<file path="config.mk">
export PLATFORM = asap7
export DESIGN_NAME = mod_updown_counter_flat
export DESIGN_NICKNAME = d
export VERILOG_FILES = /design/src/rtl/mod_updown_counter_if.sv /design/src/rtl/mod_updown_counter.sv /design/src/flat_wrapper.sv
export SDC_FILE = /design/constraint.sdc
export NUM_CORES = 1
export LEC_CHECK = 0
export BUFFER_PORTS_ARGS = -buffer_cell BUFx4_ASAP7_75t_R
export CORE_AREA = 1.2 1.2 5.3 5.5
export CORNER = BC
export DETAILED_ROUTE_END_ITERATION = 12
export DIE_AREA = 0 0 6.5 6.7
export HOLD_SLACK_MARGIN = 3.0
export PLACE_DENSITY = 0.54
export RECOVER_POWER = 100
export SETUP_SLACK_MARGIN = 50.0
export SYNTH_ARGS = -nofsm -noshare
export SYNTH_HDL_FRONTEND = slang
export SYNTH_SLANG_ARGS = --single-unit
export TNS_END_PERCENT = 50
</file>
<file path="constraint.sdc">
# times in ps, capacitances in fF
create_clock -name clk -period 230 [get_ports clk]
set_clock_uncertainty 20 [all_clocks]
set_input_delay 69 -clock clk [delete_from_list [all_inputs] [get_ports clk]]
set_output_delay 69 -clock clk [all_outputs]
set_load 1 [all_outputs]
</file>
<file path="src/rtl/mod_updown_counter_if.sv">
// Control/status bundle for mod_updown_counter.
// master: the sequencing logic that drives the counter; slave: the counter itself.
interface mod_updown_counter_if #(
  parameter int unsigned WIDTH = 2
);
  logic             en;
  logic             up_dn;
  logic             clr;
  logic             load;
  logic [WIDTH-1:0] load_val;
  logic [WIDTH-1:0] count;
  logic             tc;
  logic             wrap;
  logic             load_err;

  modport master (
    output en, up_dn, clr, load, load_val,
    input  count, tc, wrap, load_err
  );

  modport slave (
    input  en, up_dn, clr, load, load_val,
    output count, tc, wrap, load_err
  );
endinterface

</file>
<file path="src/rtl/mod_updown_counter.sv">
// Modulo-N up/down counter with prescaler, synchronous clear/load and wrap/saturate mode.
// The bus interface must be instantiated with the same WIDTH as this module.
module mod_updown_counter #(
  parameter int unsigned WIDTH    = 2,
  parameter int unsigned MODULUS  = 3,
  parameter int unsigned PRESCALE = 1,
  parameter int unsigned SATURATE = 0
) (
  input logic                 clk,
  input logic                 rst,
  mod_updown_counter_if.slave bus
);

  localparam int unsigned      PsW    = (PRESCALE > 1) ? $clog2(PRESCALE) : 1;
  localparam logic [WIDTH-1:0] CntMax = WIDTH'(MODULUS - 1);
  localparam logic [PsW-1:0]   PsMax  = PsW'(PRESCALE - 1);
  localparam logic [WIDTH:0]   ModExt = (WIDTH + 1)'(MODULUS);
  localparam bit               DoWrap = (SATURATE == 0);

  if (MODULUS < 2 || 64'(MODULUS) > (64'd1 << WIDTH) || PRESCALE < 1) begin : g_param_err
    $error("mod_updown_counter: illegal MODULUS/WIDTH/PRESCALE combination");
  end

  logic [WIDTH-1:0] count_q, count_d;
  logic [PsW-1:0]   ps_q, ps_d;
  logic             wrap_q, wrap_d;
  logic             load_err_q, load_err_d;
  logic             ps_last, step, at_end, load_oor, tc_int;

  // Step qualification, range-end detection and out-of-range load detection.
  always_comb begin
    ps_last  = (ps_q == PsMax);
    step     = bus.en & ps_last;
    at_end   = bus.up_dn ? (count_q == CntMax) : (count_q == '0);
    load_oor = ({1'b0, bus.load_val} >= ModExt);
    // clr/load override stepping, so they also hide the terminal count.
    tc_int   = step & at_end & ~bus.clr & ~bus.load;
  end

  // Next-state: clr > load > stepping.
  always_comb begin
    count_d    = count_q;
    ps_d       = ps_q;
    wrap_d     = tc_int & DoWrap;
    load_err_d = 1'b0;
    if (bus.clr) begin
      count_d = '0;
      ps_d    = '0;
    end else if (bus.load) begin
      count_d    = load_oor ? CntMax : bus.load_val;
      ps_d       = '0;
      load_err_d = load_oor;
    end else if (bus.en) begin
      ps_d = ps_last ? '0 : ps_q + 1'b1;
      if (step) begin
        if (at_end) begin
          if (DoWrap) begin
            count_d = bus.up_dn ? '0 : CntMax;
          end
        end else begin
          count_d = bus.up_dn ? count_q + 1'b1 : count_q - 1'b1;
        end
      end
    end
  end

  // State registers with asynchronous reset.
  always_ff @(posedge clk or posedge rst) begin
    if (rst) begin
      count_q    <= '0;
      ps_q       <= '0;
      wrap_q     <= 1'b0;
      load_err_q <= 1'b0;
    end else begin
      count_q    <= count_d;
      ps_q       <= ps_d;
      wrap_q     <= wrap_d;
      load_err_q <= load_err_d;
    end
  end

  assign bus.count    = count_q;
  assign bus.tc       = tc_int;
  assign bus.wrap     = wrap_q;
  assign bus.load_err = load_err_q;

endmodule
</file>
<file path="src/flat_wrapper.sv">
// flat-port wrapper written by rule: the top's interface ports become plain ports
module mod_updown_counter_flat 
#(
  parameter int unsigned WIDTH    = 2,
  parameter int unsigned MODULUS  = 3,
  parameter int unsigned PRESCALE = 1,
  parameter int unsigned SATURATE = 0
)
  (clk, rst, bus_en, bus_up_dn, bus_clr, bus_load, bus_load_val, bus_count, bus_tc, bus_wrap, bus_load_err);
  mod_updown_counter_if #(.WIDTH(WIDTH)) bus_i ();
  input logic clk;
  input logic rst;
  input wire logic [$bits(bus_i.en)-1:0] bus_en;
  input wire logic [$bits(bus_i.up_dn)-1:0] bus_up_dn;
  input wire logic [$bits(bus_i.clr)-1:0] bus_clr;
  input wire logic [$bits(bus_i.load)-1:0] bus_load;
  input wire logic [$bits(bus_i.load_val)-1:0] bus_load_val;
  output wire logic [$bits(bus_i.count)-1:0] bus_count;
  output wire logic [$bits(bus_i.tc)-1:0] bus_tc;
  output wire logic [$bits(bus_i.wrap)-1:0] bus_wrap;
  output wire logic [$bits(bus_i.load_err)-1:0] bus_load_err;
  assign bus_i.en = bus_en;
  assign bus_i.up_dn = bus_up_dn;
  assign bus_i.clr = bus_clr;
  assign bus_i.load = bus_load;
  assign bus_i.load_val = bus_load_val;
  assign bus_count = bus_i.count;
  assign bus_tc = bus_i.tc;
  assign bus_wrap = bus_i.wrap;
  assign bus_load_err = bus_i.load_err;
  mod_updown_counter #(.WIDTH(WIDTH), .MODULUS(MODULUS), .PRESCALE(PRESCALE), .SATURATE(SATURATE)) u_core (.clk(clk), .rst(rst), .bus(bus_i));
endmodule
</file>
# Word-level counts from Yosys, hierarchy flattened
# Index checks and enable logic that the tools add are counted.
# W data, S select, Z words.
# totals
n_memories	0
rom_bits	0
reg_bits	5
word_cells	35
latchBits	0
ramBits	0
# classes
eq_ne	1
n_mul	0
magnitude_cmp	1
n_addsub	3
reduce_logical	4
div	0
bitwise	7
muxes	15
shift	0
# ops
op	n
$mux W2	8
$mux W1	7
$reduce_bool A3 Y1	2
$and A1 B1 Y1	4
$not A1 Y1	3
$add A2 B1 Y2 const B	1
$eq A2 B2 Y1 const B	1
$ge A2 B2 Y1 const B	1
$logic_not A2 Y1	1
$reduce_and A2 Y1	1
$sub A2 B1 Y2 const B	1
$add A1 B1 Y1 const B	1

# Logic depth before layout (Yosys ltp)
# Gate-level depths: netlist of run 1.
# logic_depth
depth_word	7
depth_mapped	4
ltp_nobuf	4

# Worst setup path before layout of run 1
# Ideal clock, no wire load.
# synth_path
path_kind	in2out
from	input bus_up_dn
to	output bus_tc
arrival_time_ps	119.0
required_ps	141.0
stages	2
slack_ps	22.0
n_path_buf	0
cell_sequence	XOR2x1 AND5x1
# synth_via
elab_chain_len	4
# synth_lines
element	line	text
start: declaration	flat_wrapper.sv:14	input wire logic [$bits(bus_i.up_dn)-1:0] bus_up_dn;
$mux W1	mod_updown_counter.sv:34	at_end = bus.up_dn ? (count_q == CntMax) : (count_q == '0);
$and A1 B1 Y1 (3 in series)	mod_updown_counter.sv:37	tc_int = step & at_end & ~bus.clr & ~bus.load;
end: declaration	flat_wrapper.sv:19	output wire logic [$bits(bus_i.tc)-1:0] bus_tc;
# No other way between the ends.

# Worst setup path after layout of run 1
# layout_path
from	register u_core.count_q[1], in the netlist u_core.bus.count[1]
to	output bus_tc
# layout_via
elab_chain_len	5
# layout_lines
element	line	text
start: declaration	mod_updown_counter.sv:24	logic [WIDTH-1:0] count_q, count_d;
start signal: assignment	mod_updown_counter.sv:75	count_q <= count_d;
$eq A2 B2 Y1 / $logic_not A2 Y1 (equally long branches)	mod_updown_counter.sv:34	
$mux W1 *	mod_updown_counter.sv:34	
$and A1 B1 Y1 * (3 in series)	mod_updown_counter.sv:37	
# Every way passes the cells marked *; elsewhere a longest branch is shown, timed or not.

==> results of run 1 <==
==> kinds of logic (layout without fill, tap and decap cells) <==
kind of cell / count (synthesis) / in the layout
AND/OR/NAND/NOR: 8 / 8
other: 1 / 4
XOR/XNOR: 1 / 1
buffers and inverters: 10 / 32
AO/OA/AOI/OAI: 4 / 4
flip-flops: 4 / 4
==> power groups by stage <==
stage	Clock [uW]	Combinational [uW]	Sequential, uW
6_report	27.8	26.0	19.9
5_1_grt	30.8	27.2	20.0
4_1_cts	28.4	23.6	20.0
3_5_place_dp	0	22.4	20.2
3_3_place_gp	0	22.4	20.3
2_1_floorplan	0	10.5	20.6
==> critical path, stage by stage (launching register included) <==
cell	delay (ps)
DFFASRHQNx1	49
XOR2x1	23
AND5x1	32
BUFx4f	15
==> registers in the layout (all words and copies together) (netlist names) <==
signal,count
u_core.bus.count,2
u_core.bus.load_err,1
u_core.bus.wrap,1
==> repair_timing <==
| action | CTS | global route |
|---|---|---|
| gates resized for setup | 7 | 3 |
| pin swaps | 2 | 0 |
| setup buffers | 0 | 3 |
| endpoints found under the setup margin | 3 | 5 |
==> metrics by stage <==
stage	TNS (ps)	utilization (%)	cells	setup WS (ps)
after global routing	-10.5	40.3	83	-10.5
after detailed placement	-16.0	36.4	77	-16.0
after CTS	-8.68	38.5	80	-8.68
after global placement	-15.6	36.4	77	-15.6
after floorplan	0	-	31	23.3
final	-5.39	40.3	83	-5.39
==> cell usage in the layout, fill, tap and decap left out <==
cell and count:
INVx1 8, BUFx4 6, BUFx3 6, BUFx2 4, BUFx4f 4, DFFASRHQNx1 4
TIEHIx1 4, OR3x1 2, BUFx6f 2, INVx2 1, XOR2x1 1, OAI21x1 1
AO21x1 1, OA211x2 1, INVx3 1, OA21x2 1, AND3x1 1, NOR2x1 1
OR4x1 1, AND3x2 1, AND5x1 1, AND4x1 1
==> how the worst max path moves through the flow <==
stage | endpoint | slack, ps | depth (start not counted)
finish | bus_tc | -5 | 3
global route | bus_tc | -11 | 3
CTS | bus_tc | -9 | 3
detailed placement | bus_tc | -16 | 4
global placement | bus_tc | -16 | 4
floorplan | bus_tc | 23 | 2
==> cell type report <==
class | count | area share (%)
clock buffer | 3 | 3.31
tap | 30 | 13.2
inverter | 10 | 7.28
timing repair buffer | 19 | 29.8
sequential | 4 | 23.0
multi-input combinational | 13 | 20.8
tie | 4 | 2.65
==> layer usage <==
| metal | routed length [um] | GRT usage (%) | up-vias |
|---|---|---|---|
| M2 | 25 | 4.46 | 161 |
| M7 | 0 | 0 | - |
| M6 | 0 | 0 | 0 |
| M1 | - | - | 134 |
| M5 | 4 | 1.23 | 0 |
| M4 | 13 | 3.10 | 9 |
| M3 | 31 | 3.58 | 26 |
==> metrics.log, run 1 <==
[metrics] run status: finished, violations left
[metrics] failing checks: negative setup slack
[metrics] share of total power in the clock network: 37.7%
[metrics] Max Slew Vio Count: 0
[metrics] combinational family with the most area after synthesis: simple AND/OR/NAND/NOR gates
[metrics] ant diodes: 0
[metrics] Overall Global Routing Usage: 2.44%
[metrics] Finished Cell Area: 6.60 um2
[metrics] First DRT Iteration DRCs: 3
[metrics] sequential fraction of design power: 27.0%
[metrics] number of buffers added on ports: 12
[metrics] worst hold path depth: 1
[metrics] Fin. Hold Viols: 0
[metrics] setup slack, reg-to-reg: 70 ps
[metrics] crit path capture type: output pin
[metrics] cell area after placement: 5.96 um2
[metrics] post-synthesis cell type count: 16
[metrics] Register Area: 1.52 um2
[metrics] type of the worst setup path: reg -> out
[metrics] internal power consumption: 51.8 uW
[metrics] slew at the pin with the worst max-slew slack: 33.0 ps
[metrics] critical path fanouts, max: 3
[metrics] TritonCTS buffer count: 3
[metrics] WP data required: 141 ps
[metrics] highest attainable clock frequency: 4250 MHz
[metrics] crit path launch type: flop
[metrics] xor/xnor share of the synthesized area: 5.17%
[metrics] ys async rst share: 100%
[metrics] synth top area cells: DFFASRHQNx1, INVx1, OR3x1, XOR2x1, AND5x1
[metrics] post-layout minimum cycle time: 235 ps
[metrics] number of top-level pins: 13
[metrics] largest net degree at the start of global routing: 5
[metrics] worst min-delay path startpoint: u_core.bus.count[0]
[metrics] total number of H-tree levels: 1
[metrics] global placement routability congestion: 0.452
[metrics] clock network latency to the later pin of the worst-skew pair: 25 ps
[metrics] total area of multi-input combinational cells: 1.37 um2
[metrics] ratio of total power to cell area: 11200 nW/um2
[metrics] gate count after technology mapping: 28
[metrics] number of nets with antenna violations after routing: 0
[metrics] clock tree from TritonCTS: built
[metrics] Root Buffer Master: BUFx2
[metrics] number of hold buffers added after cts: 0
[metrics] Syn. warnings: 1
[metrics] dpl hpwl: 63.5 um
[metrics] cell count of the worst reg-to-reg path: 4
[metrics] setup ws final: -5.39 ps
[metrics] number of standard-cell rows in the floorplan: 15
[metrics] Congestion Overflow GR: 0
[metrics] leakage power total: 0.00349 uW
[metrics] critical path arrival: 146 ps
[metrics] Logic pwr share: 35.3%
[metrics] total design power: 73.7 uW
[metrics] prevailing post-synth register cell: DFFASRHQNx1
[metrics] number of global-route vias before repair: 309
[metrics] net switching power: 21.9 uW
[metrics] layout net count: 63
[metrics] Filler Cell Count: 93
[metrics] die width: 6.50 um
[metrics] capture instance of the worst register-to-register path: u_core.bus.count[0]
[metrics] average cell area after synthesis: 0.121 um2
[metrics] Min-Delay Endpoint: u_core.bus.wrap
[metrics] headroom to the max-slew limit: 89.7%
[metrics] period utilization: 102%
[metrics] sw frac: 29.7%
[metrics] number of design rule violations left after detail routing: 0
[metrics] final number of setup-violating endpoints: 1
[metrics] flip-flop and latch count after synthesis: 4
[metrics] peak supply drop: 3.73 mV
[metrics] clock-pin slew of the registers on the worst-case setup and hold paths: 8 ps
[metrics] proportion of layout cells with a drive suffix above 1: 50.9%
[metrics] final wirelength: 75 um
[metrics] TritonRoute pass-1 iters: 2
[metrics] total number of vias: 330
[metrics] Bufs on Longest Clock Path: 2
[metrics] core footprint: 16.4 um2
[metrics] classification of the worst-slack hold path: reg -> reg
[metrics] Maximum Capacitance Violations: 0
[metrics] clk sink count: 4
[metrics] Starting Density: 20.6%
[metrics] Netlist Area Pre-Place: 3.38 um2
[metrics] adder and majority gate portion of the synthesized area: 0%
[metrics] routed wire length per instance: 0.904 um
[metrics] final hold slack: 30.6 ps
[metrics] post-synth top area share: 44.8%
[metrics] average via count per standard cell: 3.98
[metrics] unrepaired setup endpoints after global routing: yes
[metrics] simple-gate share of the synthesized area: 22.8%
[metrics] Die Y-Extent: 6.70 um
[metrics] start point of the critical path: u_core.bus.count[1]
[metrics] most numerous cell types in the synthesized netlist: INVx1, DFFASRHQNx1, OR3x1
[metrics] most frequently used cell type in the post-synthesis netlist: INVx1
[metrics] cell taking the most area after synthesis: DFFASRHQNx1
[metrics] synthesis-to-layout area growth: 95.2%
[metrics] global-route wire length before repair: 122 um
[metrics] post-synthesis compound-gate area fraction: 12.5%
[metrics] sequential element share of the synthesized area: 44.8%
[metrics] Crit Reg-Reg Startpoint: u_core.bus.count[1]
[metrics] die footprint: 43.6 um2
Note: power is estimated with default switching activity, not from simulation.
==> inputs of run 2 (changes only) <==
PLACE_DENSITY = 0.56   (was 0.54)
clock period = 210 ps   (was 230 ps; I/O delays follow)
==> metrics.log, run 2 (synthesis results as in run 1) <==
[metrics] Finished Cell Area: 6.74 um2
[metrics] global-route wire length before repair: 123 um
[metrics] leakage power total: 0.00353 uW
[metrics] headroom to the max-slew limit: 90.8%
[metrics] First DRT Iteration DRCs: 6
[metrics] Congestion Overflow GR: 0
[metrics] commonest cells after routing, fill and taps aside: INVx1, BUFx4, BUFx3
[metrics] proportion of layout cells with a drive suffix above 1: 50.9%
[metrics] TritonRoute pass-1 iters: 2
[metrics] die footprint: 43.6 um2
[metrics] synthesis-to-layout area growth: 99.1%
[metrics] cell area after placement: 6.05 um2
[metrics] Fin. Hold Viols: 0
[metrics] Register Area: 1.52 um2
[metrics] slew at the pin with the worst max-slew slack: 29.4 ps
[metrics] flip-flop count of the largest register, all copies and words added: 2
[metrics] period utilization: 106%
[metrics] total area of multi-input combinational cells: 1.37 um2
[metrics] number of buffers added on ports: 12
[metrics] routed wire length on M4: 14 um
[metrics] run status: finished, violations left
[metrics] largest net degree at the start of global routing: 5
[metrics] Overall Global Routing Usage: 2.46%
[metrics] ant diodes: 0
[metrics] clk sink count: 4
[metrics] highest-delay cell along the critical path: DFFASRHQNx1
[metrics] final number of setup-violating endpoints: 1
[metrics] number of global-route vias before repair: 340
[metrics] layout net count: 65
[metrics] routed wire length on M3: 33 um
[metrics] count of non-filler cells in the finished layout: 85
[metrics] number of hold buffers added after cts: 0
[metrics] Max Slew Vio Count: 0
[metrics] unrepaired setup endpoints after global routing: yes
[metrics] dpl hpwl: 64.9 um
[metrics] GR Layer Usage M3: 4.12%
[metrics] classification of the worst-slack hold path: in -> async
[metrics] Fin Setup TNS: -13.0 ps
[metrics] post-layout minimum cycle time: 223 ps
[metrics] fin util: 41.1%
[metrics] critical path fanouts, max: 2
[metrics] number of nets with antenna violations after routing: 0
[metrics] clock tree from TritonCTS: built
[metrics] number of top-level pins: 13
[metrics] highest cell delay on the worst timing path: 47 ps
[metrics] worst path bufs/invs: 1
[metrics] critical path arrival: 140 ps
[metrics] M4 track utilization from global routing: 3.10%
[metrics] clock network latency to the later pin of the worst-skew pair: 25 ps
[metrics] ratio of total power to cell area: 12300 nW/um2
[metrics] Root Buffer Master: BUFx2
[metrics] crit path launch type: flop
[metrics] failing checks: negative setup slack
[metrics] post-route M2 wirelength: 23 um
[metrics] routed wire length per instance: 0.918 um
[metrics] setup ws final: -13.0 ps
[metrics] crit path cell chain: XOR2x1, AND5x1, BUFx4f
[metrics] WP data required: 127 ps
[metrics] family with the most delay on the worst path: flip-flops
[metrics] # placed instances: 78
[metrics] worst-case setup slack after placement: -23.9 ps
[metrics] GR peak layer: M3
[metrics] total number of H-tree levels: 1
[metrics] global placement routability congestion: 0.448
[metrics] Starting Density: 20.6%
[metrics] Die Y-Extent: 6.70 um
[metrics] number of design rule violations left after detail routing: 0
[metrics] final wirelength: 78 um
[metrics] Maximum Capacitance Violations: 0
[metrics] highest attainable clock frequency: 4480 MHz
[metrics] peak supply drop: 3.40 mV
[metrics] die width: 6.50 um
[metrics] clock-pin slew of the registers on the worst-case setup and hold paths: 7 ps
[metrics] number of standard-cell rows in the floorplan: 15
[metrics] crit path capture type: output pin
[metrics] Filler Cell Count: 111
[metrics] total number of vias: 336
[metrics] most frequent standard cell in the layout excluding fill and tap cells: INVx1
[metrics] type of the worst setup path: reg -> out
[metrics] Bufs on Longest Clock Path: 2
[metrics] average via count per standard cell: 3.95
[metrics] core footprint: 16.4 um2
[metrics] M2 capacity usage during global routing: 3.43%
[metrics] TritonCTS buffer count: 3
[run 2: cell count changes in the layout (fill, tap and decap cells not counted), sizes merged]
| cell | previous run | this run |
|---|---|---|
| BUF | 22 | 24 |
[run 2: final cells by class]
| type | count | share of cell area [%] |
|---|---|---|
| tie cells | 4 | 2.60 |
| clock buffers | 3 | 3.25 |
| flip-flops and latches | 4 | 22.5 |
| well taps | 30 | 13.0 |
| multi-input cells | 13 | 20.3 |
| repair buffers | 21 | 31.4 |
| inverters | 10 | 6.93 |
[run 2: stage by stage]
step / power [uW] / hold slack (ps)
floorplan: 34.0 / 38.3
global placement: 47.6 / 28.2
detailed placement: 47.5 / 26.7
CTS: 80.5 / 25.1
global route: 87.6 / 23.4
finish: 82.7 / 25.3
[run 2: timing repair]
item                                    4_1_cts  5_1_grt
gates resized for setup                       9        2
endpoints found under the hold margin         0        0
endpoints found under the setup margin        5        6
pin swaps                                     2        4
setup buffers                                 1        3
[run 2: path summary, 6_finish.rpt]
path                                startpoint             endpoint  slack (ps)  cells past startpoint
min in group clk           u_core.bus.count[0]      u_core.bus.wrap          31                      1
min reg2reg                u_core.bus.count[0]      u_core.bus.wrap          31                      1
max                        u_core.bus.count[1]               bus_tc         -13                      3
max reg2reg                u_core.bus.count[1]  u_core.bus.count[1]          41                      6
min                                        rst  u_core.bus.load_err          25                      2
max in group asynchronous                  rst  u_core.bus.count[1]         136                      2
[run 2: metal layers]
layer / up-vias / share of wire [%]
M1: 137 / -
M2: 162 / 29
M3: 27 / 42
M4: 10 / 18
M5: 0 / 9.0
M6: 0 / 0
M7: - / 0
[run 2: worst reg2reg max path, stage delays in order, from the launching register on]
cell and delay [ps]:
DFFASRHQNx1 48, BUFx3 20, INVx1 9, BUFx3 14
OR3x1 11, OA21x2 16, AND3x2 19
[run 2: where the power goes]
group          leakage [uW]  switching, uW  total (uW)  internal [uW]
registers          0.000422           1.15        21.7           20.5
logic               0.00297           11.4        30.7           19.2
clock network      0.000130           11.5        30.3           18.8
total               0.00353           24.1        82.7           58.5
==> inputs of run 3 (changes only) <==
CTS_CLUSTER_DIAMETER = 50   (was unset)
PLACE_DENSITY = unset   (was 0.56)
==> metrics.log, run 3 (synthesis results as in run 1) <==
[metrics] run status: finished, violations left
[metrics] failing checks: negative setup slack
[metrics] clk sink count: 4
[metrics] Die Y-Extent: 6.70 um
[metrics] die width: 6.50 um
[metrics] final number of setup-violating endpoints: 1
[metrics] Crit Reg-Reg Startpoint: u_core.bus.count[0]
[metrics] number of nets with antenna violations after routing: 0
[metrics] dpl hpwl: 68.8 um
[metrics] TritonRoute pass-1 iters: 2
[metrics] proportion of layout cells with a drive suffix above 1: 50.0%
[metrics] Fin. Hold Viols: 0
[metrics] Root Buffer Master: BUFx2
[metrics] number of design rule violations left after detail routing: 0
[metrics] Maximum Capacitance Violations: 0
[metrics] layout net count: 66
[metrics] crit path capture type: output pin
[metrics] post-layout minimum cycle time: 224 ps
[metrics] Congestion Overflow GR: 0
[metrics] number of global-route vias before repair: 363
[metrics] final wirelength: 81 um
[metrics] peak supply drop: 3.14 mV
[metrics] cell count of the worst reg-to-reg path: 7
[metrics] Max Slew Vio Count: 0
[metrics] slew at the pin with the worst max-slew slack: 29.0 ps
[metrics] Filler Cell Count: 101
[metrics] final hold slack: 24.8 ps
[metrics] leakage power total: 0.00357 uW
[metrics] total design power: 83.3 uW
[metrics] total number of H-tree levels: 1
[metrics] average via count per standard cell: 3.93
[metrics] TritonCTS buffer count: 3
[metrics] clock network latency to the later pin of the worst-skew pair: 25 ps
[metrics] commonest cells after routing, fill and taps aside: INVx1, BUFx3, BUFx4
[metrics] type of the worst setup path: reg -> out
[metrics] global-route wire length before repair: 135 um
[metrics] headroom to the max-slew limit: 90.9%
[metrics] ratio of total power to cell area: 12300 nW/um2
[metrics] ant diodes: 0
[metrics] classification of the worst-slack hold path: in -> async
[metrics] critical path arrival: 141 ps
[metrics] clock-pin slew of the registers on the worst-case setup and hold paths: 8 ps
[metrics] number of standard-cell rows in the floorplan: 15
[metrics] WP data required: 127 ps
[metrics] number of hold buffers added after cts: 0
[metrics] largest net degree at the start of global routing: 5
[metrics] core footprint: 16.4 um2
[metrics] total number of vias: 338
[metrics] crit path cell chain: XOR2x1, AND5x1, BUFx4f
[metrics] global placement routability congestion: 0.448
[metrics] highest cell delay on the worst timing path: 48 ps
[metrics] number of buffers added on ports: 12
[metrics] flip-flop count of the largest register, all copies and words added: 2
[metrics] start point of the critical path: u_core.bus.count[1]
[metrics] clock tree from TritonCTS: built
[metrics] Starting Density: 20.6%
[metrics] total area of multi-input combinational cells: 1.37 um2
[metrics] setup ws final: -13.6 ps
[metrics] synthesis-to-layout area growth: 101%
[metrics] setup slack, reg-to-reg: 34 ps
[metrics] First DRT Iteration DRCs: 1
[metrics] crit path launch type: flop
[metrics] most frequent standard cell in the layout excluding fill and tap cells: INVx1
[metrics] capture instance of the worst register-to-register path: u_core.bus.count[0]
[metrics] highest-delay cell along the critical path: DFFASRHQNx1
[metrics] die footprint: 43.6 um2
[metrics] Register Area: 1.52 um2
[metrics] unrepaired setup endpoints after global routing: yes
[metrics] period utilization: 106%
[metrics] routed wire length per instance: 0.942 um
[metrics] Bufs on Longest Clock Path: 2
[metrics] highest attainable clock frequency: 4470 MHz
[metrics] number of top-level pins: 13
[metrics] Overall Global Routing Usage: 2.65%
[metrics] critical path fanouts, max: 2
-- run 3: cell count changes in the layout (fill, tap and decap cells not counted) --
cell	before	now
BUFx3	8	9
INVx1	9	10
INVx3	1	0
-- run 3: worst max path at each step --
stage,endpoint,slack (ps)
global placement,bus_tc,-23
detailed placement,bus_tc,-24
global route,bus_tc,-18
CTS,bus_tc,-17
floorplan,bus_tc,15
finish,bus_tc,-14
-- run 3: layout make-up --
type	instances	share of cell area (%)
Clock buffer	3	3.22
Inverter	10	6.44
Multi-Input combinational cell	13	20.2
Sequential cell	4	22.3
Tap cell	30	12.9
Tie cell	4	2.58
Timing Repair Buffer	22	32.4
-- run 3: what timing repair did --
action	in CTS	in global routing
setup buffers	2	3
pin swaps	2	4
resized for setup	9	2
setup endpoints to repair	5	7
cloned	0	0
-- run 3: metrics by stage --
stage / TNS [ps] / utilization [%] / std cells / instance area (um2) / setup slack (ps)
floorplan: 0 / - / 31 / 3.51 / 15.3
global route: -18.1 / 41.4 / 86 / 6.79 / -18.1
detailed placement: -24.0 / 36.9 / 78 / 6.05 / -24.0
finish: -13.6 / 41.4 / 86 / 6.79 / -13.6
CTS: -16.8 / 40.3 / 83 / 6.60 / -16.8
global placement: -23.1 / 36.9 / 78 / 6.05 / -23.1
-- run 3: worst max-delay path, delay by kind of cell (launching register included) --
family,cells,cell delay [ps]
XOR/XNOR,1,20
AND/OR/NAND/NOR,1,31
flip-flops,1,48
buffers and inverters,1,15
-- run 3: where the power goes --
group / total (uW) / switching (uW) / internal, uW / leakage, uW
clock: 30.5 / 11.7 / 18.8 / 0.000130
sequential: 21.7 / 1.16 / 20.5 / 0.000422
combinational: 31.1 / 11.4 / 19.7 / 0.00302
-- run 3: layer usage --
metal | GRT usage (%) | wire, um | vias to the layer above
M1 | - | - | 139
M2 | 4.29 | 27 | 170
M3 | 4.73 | 36 | 20
M4 | 2.42 | 10 | 9
M5 | 1.85 | 6 | 0
M6 | 0 | 0 | 0
M7 | 0 | 0 | -
